### src/rtl/soc_ctrl_pkg.sv
// Shared types for the SoC controller clock/reset release sequencer.
package soc_ctrl_pkg;

    typedef enum logic [1:0] {
        IDLE = 2'd0,
        WAIT = 2'd1,
        RUN  = 2'd2
    } soc_ctrl_seq_state_e;

endpackage

### src/rtl/soc_ctrl_clk_rst_seq_gen_if.sv
// Per-domain clock/reset/enable bundle between the sequencer and the clock domains it gates.
interface soc_ctrl_clk_rst_seq_gen_if #(
    parameter int NUM_CH = 4,
    parameter int CNT_W  = 8
);

    logic [NUM_CH-1:0]            clk_i;
    logic [NUM_CH-1:0]            arst_ni;
    logic [NUM_CH-1:0]            clk_en_i;
    logic [NUM_CH-1:0][CNT_W-1:0] delay_i;
    logic [NUM_CH-1:0]            clk_o;
    logic [NUM_CH-1:0]            arst_no;
    logic [NUM_CH-1:0]            clk_en_o;
    logic [NUM_CH-1:0]            ready_o;
    logic                         all_ready_o;

    modport master (
        output clk_i, arst_ni, clk_en_i, delay_i,
        input  clk_o, arst_no, clk_en_o, ready_o, all_ready_o
    );

    modport slave (
        input  clk_i, arst_ni, clk_en_i, delay_i,
        output clk_o, arst_no, clk_en_o, ready_o, all_ready_o
    );

endinterface

### src/rtl/soc_ctrl_clk_rst_seq_ch.sv
// One sequencer channel: reset synchroniser, IDLE/WAIT/RUN release FSM, delay counter and gating.
module soc_ctrl_clk_rst_seq_ch
    import soc_ctrl_pkg::*;
#(
    parameter int CNT_W = 8
) (
    input  logic             ref_clk_i,
    input  logic             glb_arst_ni,
    input  logic             clk_i,
    input  logic             arst_ni,
    input  logic             clk_en_i,
    input  logic [CNT_W-1:0] delay_i,
    input  logic             prereq_i,
    output logic             clk_o,
    output logic             arst_no,
    output logic             clk_en_o,
    output logic             run_o
);

    logic [1:0]          sync_q;
    logic                rst_sync;
    soc_ctrl_seq_state_e state_q;
    soc_ctrl_seq_state_e state_d;
    logic [CNT_W-1:0]    cnt_q;
    logic [CNT_W-1:0]    dly_q;
    logic [CNT_W-1:0]    dly_last;

    // Plain synchronous 2-flop chain: both assertion and de-assertion of the
    // domain reset take two ref_clk_i edges to reach the FSM.
    // NOTE: sequential state uses non-blocking assignments so every flop samples pre-edge values.
    always_ff @(posedge ref_clk_i or negedge glb_arst_ni) begin
        if (!glb_arst_ni) begin
            sync_q <= '0;
        end else begin
            sync_q <= {sync_q[0], arst_ni};
        end
    end

    assign rst_sync = sync_q[1];
    assign dly_last = dly_q - CNT_W'(1);

    always_ff @(posedge ref_clk_i or negedge glb_arst_ni) begin
        if (!glb_arst_ni) begin
            state_q <= IDLE;
        end else begin
            state_q <= state_d;
        end
    end

    // Reset loss wins over a same-cycle WAIT->RUN condition.
    always_comb begin
        // NOTE: default assignment first so no path leaves state_d unassigned (no latch).
        state_d = state_q;
        unique case (state_q)
            IDLE: begin
                if (rst_sync && prereq_i) begin
                    state_d = (delay_i == '0) ? RUN : WAIT;
                end
            end
            WAIT: begin
                if (!rst_sync || !prereq_i) begin
                    state_d = IDLE;
                end else if (cnt_q == dly_last) begin
                    state_d = RUN;
                end
            end
            RUN: begin
                if (!rst_sync || !prereq_i) begin
                    state_d = IDLE;
                end
            end
            default: state_d = IDLE;
        endcase
    end

    // The delay is captured only on leaving IDLE; later delay_i changes wait for the next release.
    always_ff @(posedge ref_clk_i or negedge glb_arst_ni) begin
        if (!glb_arst_ni) begin
            cnt_q <= '0;
            dly_q <= '0;
        end else begin
            cnt_q <= (state_q == WAIT && state_d == WAIT) ? cnt_q + CNT_W'(1) : '0;
            if (state_q == IDLE && state_d != IDLE) begin
                dly_q <= delay_i;
            end
        end
    end

    always_comb begin
        run_o    = (state_q == RUN);
        clk_en_o = clk_en_i & run_o;
        clk_o    = clk_i & clk_en_o;
        arst_no  = arst_ni;
    end

endmodule

### src/rtl/soc_ctrl_clk_rst_seq_gen.sv
// Multi-channel clock/reset release sequencer; channels optionally chained so each waits for its predecessor.
module soc_ctrl_clk_rst_seq_gen #(
    parameter int NUM_CH     = 4,
    parameter int CNT_W      = 8,
    parameter int SEQUENTIAL = 1
) (
    input logic                       ref_clk_i,
    input logic                       glb_arst_ni,
    soc_ctrl_clk_rst_seq_gen_if.slave bus
);

    logic [NUM_CH-1:0] run;
    logic [NUM_CH-1:0] prereq;
    logic [NUM_CH-1:0] ch_clk;
    logic [NUM_CH-1:0] ch_arst_n;
    logic [NUM_CH-1:0] ch_clk_en;
    logic              all_ready_q;

    for (genvar i = 0; i < NUM_CH; i++) begin : g_ch
        if (SEQUENTIAL != 0 && i > 0) begin : g_chain
            assign prereq[i] = run[i-1];
        end else begin : g_free
            assign prereq[i] = 1'b1;
        end

        soc_ctrl_clk_rst_seq_ch #(
            .CNT_W (CNT_W)
        ) u_ch (
            .ref_clk_i   (ref_clk_i),
            .glb_arst_ni (glb_arst_ni),
            .clk_i       (bus.clk_i[i]),
            .arst_ni     (bus.arst_ni[i]),
            .clk_en_i    (bus.clk_en_i[i]),
            .delay_i     (bus.delay_i[i]),
            .prereq_i    (prereq[i]),
            .clk_o       (ch_clk[i]),
            .arst_no     (ch_arst_n[i]),
            .clk_en_o    (ch_clk_en[i]),
            .run_o       (run[i])
        );
    end

    always_ff @(posedge ref_clk_i or negedge glb_arst_ni) begin
        if (!glb_arst_ni) begin
            all_ready_q <= 1'b0;
        end else begin
            all_ready_q <= &run;
        end
    end

    assign bus.clk_o       = ch_clk;
    assign bus.arst_no     = ch_arst_n;
    assign bus.clk_en_o    = ch_clk_en;
    assign bus.ready_o     = run;
    assign bus.all_ready_o = all_ready_q;

endmodule

### src/flat_wrapper.sv
// flat-port wrapper written by rule: the top's interface ports become plain ports
module soc_ctrl_clk_rst_seq_gen_flat 
#(
    parameter int NUM_CH     = 4,
    parameter int CNT_W      = 8,
    parameter int SEQUENTIAL = 1
)
  (ref_clk_i, glb_arst_ni, bus_clk_i, bus_arst_ni, bus_clk_en_i, bus_delay_i, bus_clk_o, bus_arst_no, bus_clk_en_o, bus_ready_o, bus_all_ready_o);
  soc_ctrl_clk_rst_seq_gen_if #(.NUM_CH(NUM_CH), .CNT_W(CNT_W)) bus_i ();
  input logic ref_clk_i;
  input logic glb_arst_ni;
  input wire logic [$bits(bus_i.clk_i)-1:0] bus_clk_i;
  input wire logic [$bits(bus_i.arst_ni)-1:0] bus_arst_ni;
  input wire logic [$bits(bus_i.clk_en_i)-1:0] bus_clk_en_i;
  input wire logic [$bits(bus_i.delay_i)-1:0] bus_delay_i;
  output wire logic [$bits(bus_i.clk_o)-1:0] bus_clk_o;
  output wire logic [$bits(bus_i.arst_no)-1:0] bus_arst_no;
  output wire logic [$bits(bus_i.clk_en_o)-1:0] bus_clk_en_o;
  output wire logic [$bits(bus_i.ready_o)-1:0] bus_ready_o;
  output wire logic [$bits(bus_i.all_ready_o)-1:0] bus_all_ready_o;
  assign bus_i.clk_i = bus_clk_i;
  assign bus_i.arst_ni = bus_arst_ni;
  assign bus_i.clk_en_i = bus_clk_en_i;
  assign bus_i.delay_i = bus_delay_i;
  assign bus_clk_o = bus_i.clk_o;
  assign bus_arst_no = bus_i.arst_no;
  assign bus_clk_en_o = bus_i.clk_en_o;
  assign bus_ready_o = bus_i.ready_o;
  assign bus_all_ready_o = bus_i.all_ready_o;
  soc_ctrl_clk_rst_seq_gen #(.NUM_CH(NUM_CH), .CNT_W(CNT_W), .SEQUENTIAL(SEQUENTIAL)) u_core (.ref_clk_i(ref_clk_i), .glb_arst_ni(glb_arst_ni), .bus(bus_i));
endmodule
### config.mk
export PLATFORM = ihp-sg13g2
export DESIGN_NAME = soc_ctrl_clk_rst_seq_gen_flat
export DESIGN_NICKNAME = d
export VERILOG_FILES = /design/src/rtl/soc_ctrl_pkg.sv /design/src/rtl/soc_ctrl_clk_rst_seq_gen_if.sv /design/src/rtl/soc_ctrl_clk_rst_seq_ch.sv /design/src/rtl/soc_ctrl_clk_rst_seq_gen.sv /design/src/flat_wrapper.sv
export SDC_FILE = /design/constraint.sdc
export NUM_CORES = 1
export LEC_CHECK = 0
export ABC_CLOCK_PERIOD_IN_PS = 1100
export BUFFER_PORTS_ARGS = -buffer_cell sg13g2_buf_2
export CAP_MARGIN = 40
export CORE_MARGIN = 20
export CORE_UTILIZATION = 30
export CTS_BUF_LIST = sg13g2_buf_8
export DETAILED_ROUTE_END_ITERATION = 7
export PLACE_DENSITY = 0.6
export SYNTH_ARGS = -nofsm -noshare
export SYNTH_HDL_FRONTEND = slang
export SYNTH_HIERARCHICAL = 1
export SYNTH_SLANG_ARGS = --single-unit
### constraint.sdc
create_clock -name ref_clk_i -period 1.1 [get_ports ref_clk_i]
set_input_delay 0.22 -clock ref_clk_i [delete_from_list [all_inputs] [get_ports ref_clk_i]]
set_output_delay 0.22 -clock ref_clk_i [all_outputs]
set_load 0.1 [all_outputs]
# Word-level counts from Yosys, hierarchy flattened
# Cells that the tools add are included.
[classes]
add_sub_neg = 8
n_eq_ne = 16
mux = 28
n_bitwise = 8
n_reduce_logical = 33
[op_table]
columns = ["operator", "count"]
rows = [
  ["2-bit 2-to-1 mux", 20],
  ["8-bit by 1-bit adder with 8-bit output (second input constant)", 4],
  ["8-bit equality test", 4],
  ["8-bit logical NOT", 4],
  ["8-bit 2-to-1 mux", 4],
  ["8-bit by 1-bit subtractor with 8-bit output (second input constant)", 4],
  ["2-bit case mux with 3 select lines", 4],
  ["2-bit by 1-bit equality test with 1-bit output (second input constant)", 8],
  ["1-bit logical AND", 11],
  ["1-bit AND", 8],
  ["2-bit equality test (second input constant)", 4],
  ["2-bit logical NOT", 4],
  ["2-bit nonzero test", 4],
  ["1-bit logical NOT", 6],
  ["4-bit AND reduction", 1],
  ["1-bit logical OR", 3],
]
[totals]
regBits = 81
inputBits = 46
out_inout_bits = 17
elab_cells = 110

# Longest topological paths before layout
[logic_depth]
word_depth = 8
ltp_mapped = 7
ltp_nobuf = 6

# Modules after synthesis
# The synthesis kept the hierarchy.
[modules_own_cells]
columns = ["mod", "n_inst", "cells_per_inst", "area_per_inst_um2", "seq_area_each_um2"]
rows = [
  ["soc_ctrl_clk_rst_seq_ch (u_core.g_ch[1].u_ch ...)", 3, 107, 1919.6, 979.8],
  ["soc_ctrl_clk_rst_seq_ch (u_core.g_ch[0].u_ch)", 1, 107, 1928.7, 979.8],
  ["soc_ctrl_clk_rst_seq_gen", 1, 3, 70.8, 49.0],
]

# Least setup slack after synthesis
# OpenSTA, ideal clock, no wires.
[synth_path]
kind = "register to output"
from = "register u_core.g_ch[1].u_ch.state_q[1]"
to = "output bus_clk_o[1]"
arrival_time_ns = 1.863
t_required_ns = 0.880
path_slack_ns = -0.983
stages_incl_launch_ff = 4
n_path_buf = 0
cell_sequence = "dfrbpq_1 -> nor2b_1 -> and2_1 -> and2_1"
[synth_via]
elab_chain_len = 3
[synth_lines]
columns = ["item", "line_no", "text"]
rows = [
  ["start: declaration", "soc_ctrl_clk_rst_seq_ch.sv:22", "soc_ctrl_seq_state_e state_q;"],
  ["start signal: assignment", "soc_ctrl_clk_rst_seq_ch.sv:46", "state_q <= state_d;"],
  ["2-bit equality test", "soc_ctrl_clk_rst_seq_ch.sv:90", "run_o = (state_q == RUN);"],
  ["via bus_ready_o[1]", "flat_wrapper.sv:19", "output wire logic [$bits(bus_i.ready_o)-1:0] bus_ready_o;"],
  ["1-bit AND", "soc_ctrl_clk_rst_seq_ch.sv:91", "clk_en_o = clk_en_i & run_o;"],
  ["via bus_clk_en_o[1]", "flat_wrapper.sv:18", "output wire logic [$bits(bus_i.clk_en_o)-1:0] bus_clk_en_o;"],
  ["1-bit AND", "soc_ctrl_clk_rst_seq_ch.sv:92", "clk_o = clk_i & clk_en_o;"],
  ["end: declaration", "flat_wrapper.sv:16", "output wire logic [$bits(bus_i.clk_o)-1:0] bus_clk_o;"],
]
# The timed path passes the listed nets, and every way through them passes these cells.

# Worst setup path after layout
[layout_path]
from = "register u_core.g_ch[1].u_ch.dly_q[0]"
to = "register u_core.g_ch[1].u_ch.cnt_q[5]"
[layout_via]
elab_chain_len = 8
[layout_lines]
columns = ["item", "line_no", "text"]
rows = [
  ["start: declaration", "soc_ctrl_clk_rst_seq_ch.sv:25", "logic [CNT_W-1:0] dly_q;"],
  ["start signal: assignment", "soc_ctrl_clk_rst_seq_ch.sv:84", "dly_q <= delay_i;"],
  ["8-bit by 1-bit subtractor with 8-bit output", "soc_ctrl_clk_rst_seq_ch.sv:40", "assign dly_last = dly_q - CNT_W'(1);"],
  ["8-bit equality test", "soc_ctrl_clk_rst_seq_ch.sv:63", "end else if (cnt_q == dly_last) begin"],
  ["2-bit 2-to-1 mux", "soc_ctrl_clk_rst_seq_ch.sv:63", ""],
  ["2-bit 2-to-1 mux", "soc_ctrl_clk_rst_seq_ch.sv:61", "if (!rst_sync || !prereq_i) begin"],
  ["2-bit case mux with 3 select lines", "soc_ctrl_clk_rst_seq_ch.sv:54", "unique case (state_q)"],
  ["2-bit by 1-bit equality test with 1-bit output", "soc_ctrl_clk_rst_seq_ch.sv:82", "cnt_q <= (state_q == WAIT && state_d == WAIT) ? cnt_q + CNT_W'(1) : '0;"],
  ["1-bit logical AND", "soc_ctrl_clk_rst_seq_ch.sv:82", ""],
  ["8-bit 2-to-1 mux", "soc_ctrl_clk_rst_seq_ch.sv:82", ""],
  ["end signal: assignment", "soc_ctrl_clk_rst_seq_ch.sv:82", ""],
  ["end: declaration", "soc_ctrl_clk_rst_seq_ch.sv:24", "logic [CNT_W-1:0] cnt_q;"],
]
# No other way between the ends.
# A chain may end at the register's enable or synchronous reset.

==> impl_metrics.yaml <==
status:
  status: "complete, but fails checks"
  violations: "fanout limit, setup timing"
placement:
  dp_hpwl_mm: 11.8
  place_congestion: 0.503
  port_buffers: 62
  place_ws_ps: -245
logic_synthesis:
  ys_ff_latch: 81
  yosysWarnings: 8
  synth.net_count: 477
  yosysSeqAreaShare: 0.511
  syn_area_per_cell_sq_um: 18.0
  syn_inst: 431
  syn-cell-area_sq_um: 7760
  synth_cell_type_count: 31
clocking:
  cts_root_buf: "buf_8"
  cts_buffers: 17
  hold_buffers: 0
  cts_tree: "done"
  clk_latency_ps: 230
  path_clk_slew_ps: 30
  ctsHtreeMaxLevel: 4
  numClockSinks: 81
  clock_path_buffers: 2
pwr:
  p_per_area_nw_per_um2: 611
  swShare: 0.167
  leakage_nw: 954
  power_frac_comb: 0.068
  p_seq_frac: 0.627
  internal_power_mw: 5.46
  p_switching_mw: 1.09
  max-vdd-ir-drop_uv: 11500
  p_clk_frac: 0.305
routing:
  totalWireLength_mm: 15.4
  wire_per_inst_um: 22.9
  route.metal4.wl_um: 78
  vias: 3737
  via_per_inst: 5.54
  ant_nets: 0
  firstDrtPassIters: 4
  drt_drc_violations_left: 0
  wirelength_metal2_mm: 8.79
  metal3_length_mm: 6.56
  initialDrtViolationCount: 156
worst_setup_path:
  cp.required_ps: 1210
  critPathLaunchType: "register"
  reg2regPathDepth: 8
  criticalPathCategory: "register to register"
  path_max_fanout: 6
  r2r_start: "u_core/g_ch[1].u_ch/dly_q[0]"
  rr_endpoint: "u_core/g_ch[1].u_ch/cnt_q[5]"
  r2r_slack_ps: -290
  worst_setup_path_end_kind: "register"
  worstPathArrival_ps: 1500
timing:
  rsz0062_at_grt: "yes"
  fin_tns_setup_ps: -8170
  fin_crit_ps: 1390
  setup_viol: 47
  hold_ws_ps: 82.7
  worstMarginPinSlew_ps: 282
  setup_slack_ps: -287
  maxClockFrequency_mhz: 721
  finClkSkew_ps: 2.54
  fin_crit_sh: 1.26
  hold_viol: 0
  slew_headroom: 0.888
  drv_fanout: 1
  final-max-slew-violation-count: 0
global_routing:
  grt_pass1_wl_mm: 24.4
  grt_pass1_vias: 3940
  antenna_found_initial: 0
  groute.usage.overall: 0.0529
  grt_overflow: 0
  grt_max_degree: 17
hold_path:
  hold_path_depth: 1
  min_from: "bus_arst_ni[0]"
  min_to: "u_core/g_ch[0].u_ch/sync_q[0]"
  hold_path.class: "primary input to register"
floorplanning:
  rows: 41
  start_util: 0.312
  dieWidth_um: 201
  die_area_sq_um: 40300
  dieHeight_um: 201
  taps: 0
  io_pins: 63
  core_sq_um: 24800
cells_and_area:
  nNetsFinal: 707
  diodes: 0
  drive_gt1_frac: 0.297
  fillers: 1507
  multiInputGateArea_sq_um: 3840
  area_delta_synth_final_pct: 38.4
  seqCellArea_sq_um: 4000
run:
  maxCapViolations: 0
[cells in the final DEF (no fill, tap or decap), types with 2 or more instances in the layout]
| cell | n |
|---|---|
| nor2b_1 | 12 |
| a221oi_1 | 11 |
| dfrbpq_1 | 66 |
| and2_2 | 8 |
| xor2_1 | 15 |
| buf_2 | 80 |
| nor3_1 | 12 |
| nor2_2 | 27 |
| a21oi_2 | 4 |
| buf_8 | 33 |
| nor4_1 | 15 |
| or3_1 | 8 |
| nand4_1 | 4 |
| and2_1 | 26 |
| dfrbpq_2 | 15 |
| nor2b_2 | 4 |
| inv_1 | 27 |
| or4_1 | 4 |
| nand3b_1 | 6 |
| nor2_1 | 19 |
| nor3_2 | 6 |
| xnor2_1 | 27 |
| buf_16 | 8 |
| buf_4 | 2 |
| buf_1 | 117 |
| nand2_2 | 4 |
| nand2b_1 | 19 |
| a21oi_1 | 8 |
| o21ai_1 | 17 |
| nor4_2 | 8 |
| nand3_1 | 5 |
| nand2_1 | 19 |
| mux2_1 | 32 |
[worst max-delay path: stages (launching register included)]
cell and delay [ps]:
dfrbpq_2 190, or4_1 240, buf_1 90, nor4_2 110, a221oi_1 70, or3_1 170, o21ai_1 180, buf_4 180
nor2_2 40
[per-stage QoR]
| stage | area (sq um) | instances | power (mW) | utilization |
|---|---|---|---|---|
| floorplan | 7830 | 431 | 4.35 | - |
| global placement | 9430 | 610 | 4.55 | 0.380 |
| detailed placement | 9430 | 610 | 4.56 | 0.380 |
| CTS | 10500 | 667 | 6.60 | 0.422 |
| global route | 10700 | 674 | 6.77 | 0.432 |
| finish | 10700 | 674 | 6.56 | 0.432 |
[flip-flops by register name, summed over array words and instances, names as in the netlist]
register / cells
u_core/g_ch.u_ch/state_q: 8
u_core/bus.all_ready_o: 1
u_core/g_ch.u_ch/cnt_q: 32
u_core/g_ch.u_ch/dly_q: 32
u_core/g_ch.u_ch/sync_q: 8
[timing repair]
action / in CTS / in global routing
endpoints found under the setup margin: 59 / 73
pin swaps: 45 / 29
setup buffers: 27 / 11
resized for setup: 66 / 33
[power groups by stage]
stage | combinational (mW) | sequential, mW | clock (mW)
after floorplan | 0.201 | 4.15 | 0
after global placement | 0.411 | 4.14 | 0
after detailed placement | 0.417 | 4.15 | 0
after CTS | 0.448 | 4.11 | 2.05
after global routing | 0.498 | 4.11 | 2.15
final | 0.449 | 4.11 | 2.00
[cells by family (layout without fill, tap and decap cells)]
family,after synthesis,in the layout,share of synthesized area
AND/OR/NAND/NOR,209,209,0.254
other,1,1,0.000935
buffers and inverters,24,267,0.0222
AO/OA/AOI/OAI,41,41,0.0559
XOR/XNOR,42,42,0.0786
flip-flops,81,81,0.511
multiplexers,33,33,0.0774
[worst max-delay path by stage]
stage               depth (start not counted)                           start  slack (ps)                           end
floorplan                                   3  u_core/g_ch[1].u_ch/state_q[1]        -380                  bus_clk_o[1]
global placement                            7    u_core/g_ch[1].u_ch/dly_q[1]        -210  u_core/g_ch[1].u_ch/cnt_q[5]
detailed placement                          7    u_core/g_ch[1].u_ch/dly_q[1]        -240  u_core/g_ch[1].u_ch/cnt_q[6]
CTS                                         7    u_core/g_ch[1].u_ch/dly_q[2]        -230  u_core/g_ch[1].u_ch/cnt_q[3]
global route                                8    u_core/g_ch[1].u_ch/dly_q[2]        -390  u_core/g_ch[1].u_ch/cnt_q[3]
finish                                      8    u_core/g_ch[1].u_ch/dly_q[0]        -290  u_core/g_ch[1].u_ch/cnt_q[5]
[per-layer routing]
layer,global-route usage,vias to the layer above,share of wire
Metal2,0.133,1675,0.57
Metal3,0.0843,28,0.43
Metal5,0,-,0
Metal1,-,2034,-
Metal4,0,0,0.0051
[cell type report]
cell class / count / share of cell area
clock inverter: 15 / 0.00761
multi-input combinational: 325 / 0.358
inverter: 12 / 0.00609
clock buffer: 17 / 0.0374
tie: 1 / 0.000676
timing repair buffer: 223 / 0.218
sequential: 81 / 0.372
[cell usage after synthesis (all sizes together)]
cell type  number  share of area
tiehi           1        0.00094
nand3           5         0.0058
and3            1         0.0016
or4             4         0.0075
dfrbpq         81           0.51
xor2           15          0.028
nor3           18          0.024
a221oi         11          0.021
mux2           33          0.077
and4            1         0.0019
and2           34          0.040
nand2b         19          0.022
nor2b          16          0.019
inv            12         0.0084
nand2          23          0.022
nand3b          6         0.0098
or3             8          0.013
or2             1         0.0012
nor4           23          0.038
a21oi          12          0.014
o21ai          17          0.020
nor2           46          0.043
xnor2          27          0.051
a22oi           1         0.0014
buf            12          0.014
nand4           4         0.0056
No activity file was read; power rests on OpenSTA's default activity.
